**src/rtl/multicycle_ctrl_if.sv**
```systemverilog
// Shared memory-port handshake between the multicycle sequencer and the memory.
// The sequencer drives the request side; the memory answers with mem_ready.
interface multicycle_ctrl_if;
    logic mem_req;
    logic mem_we;
    logic addr_sel;
    logic mem_ready;

    modport master (
        output mem_req,
        output mem_we,
        output addr_sel,
        input  mem_ready
    );

    modport slave (
        input  mem_req,
        input  mem_we,
        input  addr_sel,
        output mem_ready
    );
endinterface

```
**src/rtl/multicycle_ctrl.sv**
```systemverilog
// RV32I multi-cycle sequencer: steps IF/ID/EX/MEM/WB, arbitrates the single memory
// port, counts retired instructions and traps on illegal opcodes or bus timeouts.
module multicycle_ctrl #(
    parameter int CNT_W      = 32,
    parameter int WAIT_LIMIT = 255
) (
    input  logic              clk,
    input  logic              rst_n,
    input  logic              run,
    input  logic [6:0]        op,
    input  logic              branch_taken,
    multicycle_ctrl_if.master mem,
    output logic              ir_wr,
    output logic              mdr_wr,
    output logic              reg_wr,
    output logic              pc_wr,
    output logic              pc_src,
    output logic              retire,
    output logic [CNT_W-1:0]  instret,
    output logic [2:0]        state,
    output logic              illegal,
    output logic              bus_err
);

    localparam logic [2:0] S_IF   = 3'd0;
    localparam logic [2:0] S_ID   = 3'd1;
    localparam logic [2:0] S_EX   = 3'd2;
    localparam logic [2:0] S_MEM  = 3'd3;
    localparam logic [2:0] S_WB   = 3'd4;
    localparam logic [2:0] S_TRAP = 3'd7;

    localparam logic [6:0] OP_LUI    = 7'b0110111;
    localparam logic [6:0] OP_AUIPC  = 7'b0010111;
    localparam logic [6:0] OP_JAL    = 7'b1101111;
    localparam logic [6:0] OP_JALR   = 7'b1100111;
    localparam logic [6:0] OP_BRANCH = 7'b1100011;
    localparam logic [6:0] OP_LOAD   = 7'b0000011;
    localparam logic [6:0] OP_STORE  = 7'b0100011;
    localparam logic [6:0] OP_ALUI   = 7'b0010011;
    localparam logic [6:0] OP_ALU    = 7'b0110011;

    localparam int NUM_OPS = 9;
    localparam logic [6:0] VALID_OPS [NUM_OPS] = '{
        OP_LUI, OP_AUIPC, OP_JAL, OP_JALR, OP_BRANCH,
        OP_LOAD, OP_STORE, OP_ALUI, OP_ALU
    };

    // Counter only needs to reach WAIT_LIMIT; with the timeout disabled it is a dummy bit.
    localparam int WAIT_W = (WAIT_LIMIT > 0) ? $clog2(WAIT_LIMIT + 1) : 1;
    localparam logic [31:0]       LIMIT_U    = 32'(WAIT_LIMIT);
    localparam logic [WAIT_W-1:0] WAIT_ONE   = WAIT_W'(1);
    localparam logic [CNT_W-1:0]  INSTRET_ONE = CNT_W'(1);

    logic [2:0]        state_reg, state_next;
    logic [CNT_W-1:0]  instret_reg;
    logic              illegal_reg, bus_err_reg;
    logic [WAIT_W-1:0] wait_cnt_reg, wait_cnt_next;
    logic              req_hold_reg, req_hold_next;

    logic [NUM_OPS-1:0] op_hit;
    logic               op_legal;
    logic               is_store;
    logic               is_jump;
    logic               wait_hit;
    logic [31:0]        wait_ext;
    logic               req_active, we_active, data_sel;
    logic               set_illegal, set_bus_err;

    genvar gi;
    generate
        for (gi = 0; gi < NUM_OPS; gi++) begin : g_op_dec
            assign op_hit[gi] = (op == VALID_OPS[gi]);
        end
    endgenerate

    assign op_legal = |op_hit;
    assign is_store = (op == OP_STORE);
    assign is_jump  = (op == OP_JAL) || (op == OP_JALR);
    assign wait_ext = 32'(wait_cnt_reg);
    // True when one more non-ready request cycle would reach the limit.
    assign wait_hit = (WAIT_LIMIT != 0) && ((wait_ext + 32'd1) == LIMIT_U);

    always_comb begin
        state_next  = state_reg;
        req_active  = 1'b0;
        we_active   = 1'b0;
        data_sel    = 1'b0;
        ir_wr       = 1'b0;
        mdr_wr      = 1'b0;
        reg_wr      = 1'b0;
        pc_wr       = 1'b0;
        pc_src      = 1'b0;
        retire      = 1'b0;
        set_illegal = 1'b0;
        set_bus_err = 1'b0;
        case (state_reg)
            S_IF: begin
                // A raised fetch stays up until accepted, even if run drops.
                req_active = run | req_hold_reg;
                if (req_active) begin
                    if (mem.mem_ready) begin
                        ir_wr      = 1'b1;
                        state_next = S_ID;
                    end else if (wait_hit) begin
                        set_bus_err = 1'b1;
                        state_next  = S_TRAP;
                    end
                end
            end
            S_ID: begin
                if (op_legal) begin
                    state_next = S_EX;
                end else begin
                    set_illegal = 1'b1;
                    state_next  = S_TRAP;
                end
            end
            S_EX: begin
                if (op == OP_BRANCH) begin
                    pc_wr      = 1'b1;
                    pc_src     = branch_taken;
                    retire     = 1'b1;
                    state_next = S_IF;
                end else if ((op == OP_LOAD) || is_store) begin
                    state_next = S_MEM;
                end else begin
                    state_next = S_WB;
                end
            end
            S_MEM: begin
                req_active = 1'b1;
                data_sel   = 1'b1;
                we_active  = is_store;
                if (mem.mem_ready) begin
                    if (is_store) begin
                        pc_wr      = 1'b1;
                        retire     = 1'b1;
                        state_next = S_IF;
                    end else begin
                        mdr_wr     = 1'b1;
                        state_next = S_WB;
                    end
                end else if (wait_hit) begin
                    set_bus_err = 1'b1;
                    state_next  = S_TRAP;
                end
            end
            S_WB: begin
                reg_wr     = 1'b1;
                pc_wr      = 1'b1;
                pc_src     = is_jump;
                retire     = 1'b1;
                state_next = S_IF;
            end
            S_TRAP: begin
                state_next = S_TRAP;
            end
            default: begin
                state_next = S_TRAP;
            end
        endcase
    end

    always_comb begin
        wait_cnt_next = wait_cnt_reg;
        if ((state_next != state_reg) || mem.mem_ready) begin
            wait_cnt_next = '0;
        end else if (req_active) begin
            wait_cnt_next = wait_cnt_reg + WAIT_ONE;
        end
    end

    assign req_hold_next = (state_reg == S_IF) && req_active && !mem.mem_ready
                           && (state_next == S_IF);

    always_ff @(posedge clk) begin
        if (!rst_n) begin
            state_reg    <= S_IF;
            instret_reg  <= '0;
            illegal_reg  <= 1'b0;
            bus_err_reg  <= 1'b0;
            wait_cnt_reg <= '0;
            req_hold_reg <= 1'b0;
        end else begin
            state_reg    <= state_next;
            wait_cnt_reg <= wait_cnt_next;
            req_hold_reg <= req_hold_next;
            if (retire) begin
                instret_reg <= instret_reg + INSTRET_ONE;
            end
            if (set_illegal) begin
                illegal_reg <= 1'b1;
            end
            if (set_bus_err) begin
                bus_err_reg <= 1'b1;
            end
        end
    end

    assign mem.mem_req  = req_active;
    assign mem.mem_we   = we_active;
    assign mem.addr_sel = data_sel;
    assign instret      = instret_reg;
    assign state        = state_reg;
    assign illegal      = illegal_reg;
    assign bus_err      = bus_err_reg;

endmodule

```
**src/flat_wrapper.sv**
```systemverilog
// flat-port wrapper written by rule: the top's interface ports become plain ports
module multicycle_ctrl_flat 
#(
    parameter int CNT_W      = 32,
    parameter int WAIT_LIMIT = 255
)
  (clk, rst_n, run, op, branch_taken, ir_wr, mdr_wr, reg_wr, pc_wr, pc_src, retire, instret, state, illegal, bus_err, mem_mem_req, mem_mem_we, mem_addr_sel, mem_mem_ready);
  multicycle_ctrl_if mem_i ();
  input  logic clk;
  input  logic rst_n;
  input  logic run;
  input  logic [6:0] op;
  input  logic branch_taken;
  output logic ir_wr;
  output logic mdr_wr;
  output logic reg_wr;
  output logic pc_wr;
  output logic pc_src;
  output logic retire;
  output logic [CNT_W-1:0] instret;
  output logic [2:0] state;
  output logic illegal;
  output logic bus_err;
  output wire logic [$bits(mem_i.mem_req)-1:0] mem_mem_req;
  output wire logic [$bits(mem_i.mem_we)-1:0] mem_mem_we;
  output wire logic [$bits(mem_i.addr_sel)-1:0] mem_addr_sel;
  input wire logic [$bits(mem_i.mem_ready)-1:0] mem_mem_ready;
  assign mem_mem_req = mem_i.mem_req;
  assign mem_mem_we = mem_i.mem_we;
  assign mem_addr_sel = mem_i.addr_sel;
  assign mem_i.mem_ready = mem_mem_ready;
  multicycle_ctrl #(.CNT_W(CNT_W), .WAIT_LIMIT(WAIT_LIMIT)) u_core (.clk(clk), .rst_n(rst_n), .run(run), .op(op), .branch_taken(branch_taken), .mem(mem_i), .ir_wr(ir_wr), .mdr_wr(mdr_wr), .reg_wr(reg_wr), .pc_wr(pc_wr), .pc_src(pc_src), .retire(retire), .instret(instret), .state(state), .illegal(illegal), .bus_err(bus_err));
endmodule
```
**config.mk**
```make
export PLATFORM = ihp-sg13g2
export DESIGN_NAME = multicycle_ctrl_flat
export DESIGN_NICKNAME = d
export VERILOG_FILES = /design/src/rtl/multicycle_ctrl_if.sv /design/src/rtl/multicycle_ctrl.sv /design/src/flat_wrapper.sv
export SDC_FILE = /design/constraint.sdc
export NUM_CORES = 1
export LEC_CHECK = 0
export ABC_AREA = 0
export BUFFER_PORTS_ARGS = -buffer_cell sg13g2_buf_2
export CAP_MARGIN = 20
export CORE_ASPECT_RATIO = 1.75
export CORE_UTILIZATION = 50
export CTS_CLUSTER_SIZE = 5
export DETAILED_ROUTE_END_ITERATION = 7
export PLACE_DENSITY = 0.75
export SLEW_MARGIN = 20
export SYNTH_ARGS = -nofsm -noshare
export SYNTH_HDL_FRONTEND = slang
export SYNTH_SLANG_ARGS = --single-unit
```
**constraint.sdc**
```tcl
create_clock -name clk -period 1.7 [get_ports clk]
set_input_delay 0.085 -clock clk [delete_from_list [all_inputs] [get_ports clk]]
set_output_delay 0.085 -clock clk [all_outputs]
set_load 0.01 [all_outputs]
```
---- Yosys cells after proc, flatten, opt, wreduce, memory -nomap -nowiden ----
Index checks and enable logic that the tools add are counted.
word-level totals
  flip-flop bits (word level) ............. 46
  latch bits .............................. 0
  RAM bits ................................ 0
  memory bits (read-only) ................. 0
  output and inout bits ................... 46
  logic and storage cells ................. 68
  memories kept ........................... 0
cells by class
  add/sub/neg operators ................... 3
  multipliers ............................. 0
  divide/modulo/power cells ............... 0
  $lt $le $gt $ge ......................... 0
  eq/ne operators ......................... 15
  shift-type cells ........................ 0
  mux-type cells .......................... 31
  bitwise gates (word level) .............. 2
  reduce and logical (&&, ||, !) cells .... 11
operators with widths
  operator                                                                 count
  32-bit by 1-bit adder with 32-bit output (second input constant)         1
  32-bit by 8-bit equality test with 1-bit output (second input constant)  1
  3-bit two-way mux                                                        8
  7-bit by 6-bit equality test with 1-bit output (second input constant)   3
  7-bit equality test (second input constant)                              3
  1-bit two-way mux                                                        18
  3-bit case mux with 5 select lines                                       1
  7-bit by 5-bit equality test with 1-bit output (second input constant)   2
  8-bit by 1-bit adder with 9-bit output (second input constant)           1
  9-bit OR reduction                                                       1
  8-bit by 1-bit adder with 8-bit output (second input constant)           1
  7-bit by 2-bit equality test with 1-bit output (second input constant)   1
  3-bit by 2-bit equality test with 1-bit output (second input constant)   2
  3-bit zero test                                                          2
  1-bit case mux with 2 select lines                                       3
  3-bit by 1-bit equality test with 1-bit output (second input constant)   1
  3-bit equality test (second input constant)                              1
  1-bit logical AND                                                        3
  1-bit logical OR                                                         3
  3-bit inequality test                                                    1
  1-bit case mux with 3 select lines                                       1
  2-bit OR reduction                                                       1
  1-bit zero test                                                          1
  1-bit NOT                                                                1
  1-bit bitwise OR                                                         1

---- Logic depth before layout (Yosys ltp) ----
Gate-level depths: netlist (run 1).
  depth after elaboration ................. 9
  depth in mapped cells ................... 9
  mapped depth without buffers ............ 6

---- Worst setup path after synthesis (run 1) ----
Ideal clock, no wire load.
  path type ............................... flip-flop to flip-flop
  start point ............................. register u_core.instret_reg[16] (netlist: u_core.instret[16])
  end point ............................... register u_core.instret_reg[31] (netlist: u_core.instret[31])
  setup time .............................. 0.122 ns
  arrival time ............................ 1.280 ns
  data required time ...................... 1.578 ns
  setup slack ............................. 0.298 ns
  stages on the path, launching flop included .. 8
  period minus slack after synthesis ...... 1.402 ns
  path through ............................ dfrbpq_1 and4_1 and2_2 and4_1 buf_4 nand4_1 nor3_2 mux2_1
between the ends
  word-level cells in the longest chain between the ends .. 1
RTL lines
  what                                      RTL line                text
  start, declared                           multicycle_ctrl.sv:55   logic [CNT_W-1:0] instret_reg;
  start signal, assigned                    multicycle_ctrl.sv:189  instret_reg <= instret_reg + INSTRET_ONE;
  32-bit by 1-bit adder with 32-bit output  multicycle_ctrl.sv:189
Every way passes these cells.
A chain may end at the register's enable or synchronous reset.

---- Worst setup path after layout (run 1) ----
  start point ............................. register u_core.instret_reg[5] (netlist: u_core.instret[5])
  end point ............................... register u_core.instret_reg[25] (netlist: u_core.instret[25])
Same word-level chain as after synthesis.

==> results.md, run 1 <==
- Status: completed
- Final Hold Vio Count: 0
- HPWL Detailed: 6.84 mm
- Worst Hold Depth: 2
- # rows: 33
- R2R Path Start: u_core.instret[5]
- Maxcap violations: 0
- Aggregate global-route resource usage: 7.20%
- Via Count: 2190
- Number of global-route vias before repair: 2172
- Nets: 411
- Slew HR: 89.4%
- Metal3 wire length: 3.13 mm
- Max-fanout violation count: 0
- Critical Path RT: 1.81 ns
- Ant diodes: 0
- Setup crit start kind: flip-flop
- Mapped Cells: 279
- R2R cell count: 7
- Peak VDD IR: 3050 uV
- PD cells: 396 nW/um^2
- CP startpoint: u_core.instret[5]
- Layout cell share with drive strength beyond 1: 18.8%
- Seq cells post-synth: 46
- Utilization after layout: 62.6%
- Reg clk slew, reported paths: 0.04 ns
- Critical Path AT: 1.60 ns
- Sequential area share after synthesis: 49.1%
- CTS tree: done
- Mapped Area: 4590 um^2
- Design Area, Final: 5620 um^2
- Die H: 162 um
- Placed cells: 386
- DRT Metal2 WL: 5.00 mm
- GR Overflow Total: 0
- H-tree levels: 3
- Crit Path Category: reg2reg
- Unrepaired setup endpoints after global routing: no
- Worst slew pin tran: 0.265 ns
- FMAX: 0.668 GHz
- CP Capture Type: flip-flop
- Die width: 107 um
- First-pass GRT wire length: 13.5 mm
- # setup viols final: 0
- Worst skew pair latency: 0.23 ns
- Clock Tree Root: buf_4
- Port bufs: 57
- First DRT Iteration DRCs: 190
- Final min period: 1.50 ns
- CTS buffer count: 9
- Via density: 5.49
- LEAKAGE: 0.228 uW
- DR WL/cell: 21.3 um
- DIE AREA: 17400 um^2
- Period utilization: 88.0%
- Placed standard-cell area: 5460 um^2
- Routed Antenna Nets: 0
- Well tap count: 0
- Core Area: 8980 um^2
- Residual DRC: 0
- TritonCTS Sinks: 46
- Synth-to-layout area growth: 22.5%
- Area of the multi-input gates: 2170 um^2
- Worst-path fanout max: 8
- Final non-filler cell total: 399
- Routed WL: 8.48 mm
- Avg Synthesized Cell Area: 16.4 um^2
- Filler cell count: 499
- Metal4 WL: 357 um
- Initial Utilization: 51.1%
- Initial antenna violation count: 0
- Dominant synthesized flop cell: dfrbpq_1
- Register area: 2250 um^2
- Hold Path Class: in2reg
- Max layer used: Metal4
- # IOs: 58
- Reg2reg end: u_core.instret[25]
- Post-route setup TNS: 0 ns
- R2R Setup Slk: 0.20 ns
- Slew Limit Fails: 0
- Cell variety after synth: 30
- Largest net degree at the start of global routing: 9
- Max FFs per register: 32
- Drt first pass iters: 4
- WHS: 0.0499 ns
- RD Place Congestion: 0.473
- Worst clock skew: 0.00559 ns
- Warnings from Yosys: 1
- Max clock buf depth: 2
- Critical Path Sink: u_core.instret[25]
[per-layer routing]
metal	GRT usage, %	vias to the layer above
Metal5	0	-
Metal2	20.4	941
Metal3	9.19	63
Metal1	-	1186
Metal4	0.321	0
[layout by cell type, fill, tap and decap left out, drive strengths merged, types with 2 or more instances in the layout]
master,instances
nand3,21
a21oi,9
nand3b,3
or3,2
o21ai,7
nand2,13
tiehi,46
xnor2,6
dfrbpq,46
nand2b,3
a221oi,4
buf,86
and3,6
and2,20
xor2,29
inv,11
nor2b,3
nor3,8
nand4,17
nor2,45
or2,3
and4,8
[cell families after synthesis]
kind of cell              share of synthesized area, %
and+or+nand+nor                                   31.1
AOI/OAI and AO/OA                                 4.74
buffers and inverters                             3.40
DFF                                               49.1
other                                            0.158
xor gates and xnor gates                          11.1
muxes                                            0.395
[metrics by stage]
stage               total power (uW)  setup slack [ns]
floorplan                       1710             0.298
global placement                1810             0.182
detailed placement              1820             0.157
CTS                             2250             0.127
global route                    2320            0.0274
finish                          2230             0.203
[Yosys cell counts, types with 4 or more instances]
cell | count | area share, %
dfrbpq_1 | 46 | 49
nor2_1 | 45 | 7.1
xor2_1 | 29 | 9.2
nand3_1 | 21 | 4.2
and2_1 | 19 | 3.8
nand4_1 | 17 | 4.0
nand2_1 | 13 | 2.1
a21oi_1 | 9 | 1.8
buf_1 | 9 | 1.4
inv_1 | 9 | 1.1
and4_1 | 7 | 2.2
o21ai_1 | 7 | 1.4
and3_1 | 6 | 1.7
xnor2_1 | 6 | 1.9
nor3_1 | 5 | 0.99
a221oi_1 | 4 | 1.3
[critical path, cell delays in order (launching register included)]
cell,delay [ns]
dfrbpq_1,0.24
nand4_1,0.18
nor3_2,0.14
and4_2,0.28
buf_1,0.15
nand3_1,0.16
or3_1,0.16
a21oi_1,0.07
[power breakdown]
part           internal [uW]  switching, uW
clock network            198            230
registers               1500           25.3
logic                    104            167
[how the worst min path moves through the flow]
stage                   start              end  slack [ns]
6_report                rst_n  u_core.state[1]        0.05
5_1_grt                 rst_n  u_core.state[2]        0.03
4_1_cts                 rst_n  u_core.state[1]        0.04
3_5_place_dp   u_core.bus_err   u_core.bus_err        0.29
3_3_place_gp   u_core.bus_err   u_core.bus_err        0.28
2_1_floorplan           rst_n   u_core.illegal        0.17
[what timing repair did]
action / 4_1_cts / 5_1_grt
setup buffers: 0 / 2
hold buffers: 0 / 0
setup endpoints to repair: 0 / 2
gates resized for setup: 0 / 0
[final cells by class]
type	count	share of cell area, %
repair buffers	77	12.0
flip-flops and latches	46	40.1
inverters	9	0.871
clock inverters	2	0.194
tie cells	46	5.94
clock buffers	9	2.32
multi-input cells	210	38.6
No activity file was read; power rests on OpenSTA's default activity.
==> inputs of run 2 (changes only) <==
--- a/config.mk
+++ b/config.mk
@@ -6,13 +6,14 @@
 export NUM_CORES = 1
 export LEC_CHECK = 0
 export ABC_AREA = 0
-export BUFFER_PORTS_ARGS = -buffer_cell sg13g2_buf_2
 export CAP_MARGIN = 20
 export CORE_ASPECT_RATIO = 1.75
 export CORE_UTILIZATION = 50
+export CTS_CLUSTER_DIAMETER = 60
 export CTS_CLUSTER_SIZE = 5
 export DETAILED_ROUTE_END_ITERATION = 7
-export PLACE_DENSITY = 0.75
+export DONT_BUFFER_PORTS = 1
+export PLACE_DENSITY = 0.67
 export SLEW_MARGIN = 20
 export SYNTH_ARGS = -nofsm -noshare
 export SYNTH_HDL_FRONTEND = slang
==> run 2 against run 1 <==
  * First-iteration DRC count is 46% lower
  * Worst hold slack worse by 0.018 ns
  * Clock skew hardly changed
  * Global-route usage shrank 0.35 points
  * Via count decreased by 9.5%
  * Setup slack worse by 0.069 ns
  * Final cell count decreased by 14%
  * Largest cell class unchanged
  * Wire length down 5.2%
  * Critical path depth did not move
  * Critical endpoint is now u_core.instret[31]
  * Maximum frequency down 4.4%
  * Register-to-register slack got worse by 0.07 ns
  * Clock power hardly changed
==> results.md, run 2 (synthesized netlist as in run 1, its figures left out) <==
- Critical Path RT: 1.81 ns
- Drt first pass iters: 4
- First-pass GRT wire length: 12.8 mm
- Max-fanout violation count: 0
- CTS tree: done
- Worst slew pin tran: 0.234 ns
- Final Hold Vio Count: 0
- Initial antenna violation count: 0
- Worst skew pair latency: 0.23 ns
- Routed WL: 8.04 mm
- Max clock buf depth: 2
- First DRT Iteration DRCs: 102
- Setup crit start kind: flip-flop
- Post-route setup TNS: 0 ns
- Well tap count: 0
- CTS buffer count: 9
- Max FFs per register: 32
- Peak VDD IR: 2110 uV
- Die H: 162 um
- Initial Utilization: 51.1%
- Crit Path Category: reg2reg
- Utilization after layout: 57.2%
- Worst clock skew: 0.00549 ns
- Aggregate global-route resource usage: 6.85%
- Status: completed
- DIE AREA: 17400 um^2
- Slew HR: 90.7%
- Worst-path fanout max: 6
- FMAX: 0.639 GHz
- Port bufs: 0
- Synth-to-layout area growth: 11.9%
- RD Place Congestion: 0.487
- H-tree levels: 3
- PD cells: 426 nW/um^2
- # setup viols final: 0
- TritonCTS Sinks: 46
- CP Capture Type: flip-flop
- Unrepaired setup endpoints after global routing: no
- Hold Path Class: in2reg
- Clock Tree Root: buf_4
- Layout cell share with drive strength beyond 1: 4.65%
- Largest net degree at the start of global routing: 10
- DR WL/cell: 23.4 um
- DRT Metal2 WL: 4.88 mm
- Slew Limit Fails: 0
- Maxcap violations: 0
- LEAKAGE: 0.252 uW
- Filler cell count: 523
- Die width: 107 um
- Reg clk slew, reported paths: 0.05 ns
- GR Overflow Total: 0
- Routed Antenna Nets: 0
- Metal3 wire length: 3.02 mm
- # IOs: 58
- # rows: 33
- Residual DRC: 0
- HPWL Detailed: 6.38 mm
- Critical Path AT: 1.68 ns
- Number of global-route vias before repair: 1933
- Metal4 WL: 144 um
- Nets: 356
- Post-CTS sizing: 0
- Via density: 5.76
- Period utilization: 92.1%
- Core Area: 8980 um^2
- Ant diodes: 0
- Most frequent cells in the layout: dfrbpq_1, tiehi, nor2_1
- Via Count: 1982
- Final min period: 1.57 ns
[run 2: final timing paths]
| kind | slack, ns | endpoint | depth (start not counted) | from |
|---|---|---|---|---|
| min reg2reg | 0.32 | u_core.bus_err | 2 | u_core.bus_err |
| max reg2reg | 0.13 | u_core.instret[31] | 7 | u_core.instret[5] |
| max | 0.13 | u_core.instret[31] | 7 | u_core.instret[5] |
| min | 0.03 | u_core.bus_err | 3 | mem_mem_ready |
[run 2: per-layer routing]
metal / track usage [%] / share of wire (%) / vias to the layer above
Metal1: - / - / 1075
Metal2: 19.1 / 61 / 873
Metal3: 9.25 / 38 / 34
Metal4: 0 / 1.8 / 0
Metal5: 0 / 0 / -
[run 2: stage by stage]
step	total power, uW	instances	area (um^2)	hold slack (ns)	setup WS (ns)
3_3_place_gp	1770	330	4950	0.177	0.157
3_5_place_dp	1770	330	4950	0.178	0.0866
2_1_floorplan	1710	324	4920	0.170	0.298
6_report	2190	344	5130	0.0323	0.135
5_1_grt	2270	344	5130	0.0208	0.0223
4_1_cts	2200	343	5120	0.0244	0.0717
[run 2: where the power goes]
part	switching (uW)	internal [uW]
combinational	148	75.0
sequential	29.4	1500
clock	233	198
total	410	1780
[run 2: repair_timing]
item,in CTS,in global routing
endpoints found under the setup margin,0,2
hold endpoints to repair,5,0
setup buffers,0,1
hold buffers,2,0
[run 2: critical path, cell delays in order, from the launching register on]
cell,delay [ns]
dfrbpq_1,0.26
nand4_1,0.19
nor3_2,0.17
and4_2,0.27
nand4_1,0.16
buf_4,0.13
nor3_2,0.10
mux2_1,0.17
[run 2: final cells by class]
cell class | count | area [um^2] | share of cell area (%)
Timing Repair Buffer | 22 | 185 | 3.60
Inverter | 9 | 49.0 | 0.954
Tie cell | 46 | 334 | 6.50
Clock buffer | 9 | 131 | 2.54
Clock inverter | 2 | 10.9 | 0.212
Sequential cell | 46 | 2250 | 43.9
Multi-Input combinational cell | 210 | 2170 | 42.3
==> inputs of run 3 (changes only) <==
--- a/config.mk
+++ b/config.mk
@@ -13,7 +13,7 @@
 export CTS_CLUSTER_SIZE = 5
 export DETAILED_ROUTE_END_ITERATION = 7
 export DONT_BUFFER_PORTS = 1
-export PLACE_DENSITY = 0.67
+export PLACE_DENSITY = 0.7
 export SLEW_MARGIN = 20
 export SYNTH_ARGS = -nofsm -noshare
 export SYNTH_HDL_FRONTEND = slang
==> constraint.sdc (replaced) <==
create_clock -name clk -period 1.35 [get_ports clk]
set_input_delay 0.0675 -clock clk [delete_from_list [all_inputs] [get_ports clk]]
set_output_delay 0.0675 -clock clk [all_outputs]
set_load 0.01 [all_outputs]
==> run 3 against run 2 <==
  * Cell area grew 7.5%
  * First-iteration DRC count shrank 31%
  * Non-clock buffer count grew 33
  * Final cell count grew 11%
  * Global-route usage grew 0.43 points
  * Clock skew grew 0.0023 ns
  * Combinational power grew 52%
  * Critical path type unchanged
==> results.md, run 3 (synthesized netlist as in run 1, its figures left out) <==
- Status: completed
- Worst-path fanout max: 5
- Peak VDD IR: 8820 uV
- Period utilization: 95.9%
- H-tree levels: 3
- Core Area: 8980 um^2
- Crit Path Category: reg2reg
- Metal4 WL: 85 um
- Max clock buf depth: 2
- Worst clock skew: 0.00779 ns
- Metal3 wire length: 3.02 mm
- CP Capture Type: flip-flop
- Slew Limit Fails: 0
- Drt first pass iters: 4
- Initial Utilization: 51.1%
- WHS: 0.0193 ns
- Net Sw Power: 538 uW
- Final min period: 1.29 ns
- Post-route setup TNS: 0 ns
- Utilization after layout: 61.5%
- Internal: 2310 uW
- Max FFs per register: 32
- Maxcap violations: 0
- Switching share of power: 18.9%
- GR Overflow Total: 0
- Via density: 5.57
- Comb pwr share: 11.9%
- Nets: 389
- Routed Antenna Nets: 0
- Number of global-route vias before repair: 2117
- Final Hold Vio Count: 0
- PD cells: 516 nW/um^2
- FMAX: 0.772 GHz
- Well tap count: 0
- Max-fanout violation count: 0
- Synth-to-layout area growth: 20.3%
- HPWL Detailed: 6.90 mm
- Placed cells: 362
- TritonCTS Sinks: 46
- DR WL/cell: 22.4 um
- Worst skew pair latency: 0.23 ns
- Register area: 2270 um^2
- Worst Hold Depth: 3
- Die H: 162 um
- LEAKAGE: 0.235 uW
- Total Power: 2850 uW
- Filler cell count: 497
- Ant diodes: 0
- Initial antenna violation count: 0
- RD Place Congestion: 0.480
- # rows: 33
- Clock network power share: 20.6%
- Slew HR: 91.4%
- Die width: 107 um
- Layout cell share with drive strength beyond 1: 9.45%
- Reg clk slew, reported paths: 0.05 ns
- Most frequent cells in the layout: buf_1, tiehi, nor2_1
- Residual DRC: 0
- Via Count: 2121
- Setup crit start kind: flip-flop
- First DRT Iteration DRCs: 70
- Hold Path Class: in2reg
- Worst slew pin tran: 0.216 ns
- R2R cell count: 7
- # setup viols final: 0
- DRT Metal2 WL: 5.43 mm
- Unrepaired setup endpoints after global routing: yes
- Largest net degree at the start of global routing: 10
- Port bufs: 0
- Final non-filler cell total: 381
- # IOs: 58
- DIE AREA: 17400 um^2
- Critical Path RT: 1.46 ns
- Reg power frac: 67.5%
- Critical Path AT: 1.40 ns
- CTS tree: done
- Aggregate global-route resource usage: 7.28%
- Commonest non-fill, non-tap cell in the layout: buf_1
- Clock Tree Root: buf_4
- Routed WL: 8.54 mm
- First-pass GRT wire length: 13.8 mm
- CTS buffer count: 9
- Area of the multi-input gates: 2190 um^2
run 3: per-stage QoR:
| step | setup WS, ns | area, um^2 |
|---|---|---|
| after floorplan | 0.00388 | 4920 |
| after global placement | 0.0743 | 5250 |
| after detailed placement | 0.0574 | 5250 |
| after CTS | 0.0375 | 5450 |
| after global routing | -0.0367 | 5520 |
| final | 0.0553 | 5520 |
run 3: final cells by class:
type | instances | area share, %
flip-flops and latches | 46 | 41.1
multi-input cells | 210 | 39.7
repair buffers | 55 | 9.17
tie cells | 46 | 6.05
clock buffers | 13 | 2.89
inverters | 9 | 0.887
clock inverters | 2 | 0.197
run 3: what timing repair did:
action,in CTS,in global routing
setup endpoints to repair,0,23
resized for setup,0,13
endpoints found under the hold margin,5,0
hold buffers,2,0
setup buffers,0,2
run 3: worst paths after layout:
check,from,to,slack (ns)
setup / recovery,u_core.instret[7],u_core.instret[30],0.06
setup reg to reg,u_core.instret[7],u_core.instret[30],0.06
hold reg to reg,u_core.bus_err,u_core.bus_err,0.32
hold / removal,mem_mem_ready,u_core.bus_err,0.02
run 3: critical path, stage by stage (launching register included):
cell      delay, ns
dfrbpq_1       0.19
nand4_1        0.16
nor3_2         0.12
and4_2         0.22
nand4_1        0.12
buf_2          0.12
or4_1          0.17
a21oi_2        0.07
run 3: power groups by stage:
stage,clock (uW),sequential (uW),combinational (uW)
global placement,0,1940,325
CTS,603,1920,334
floorplan,0,1940,212
detailed placement,0,1940,328
finish,585,1920,339
global route,667,1920,385
run 3: metal layers:
metal	vias up	GRT usage [%]	part of all wire (%)
Metal3	18	9.23	35
Metal4	0	0	1.0
Metal1	1151	-	-
Metal2	952	21.0	64
Metal5	-	0	0
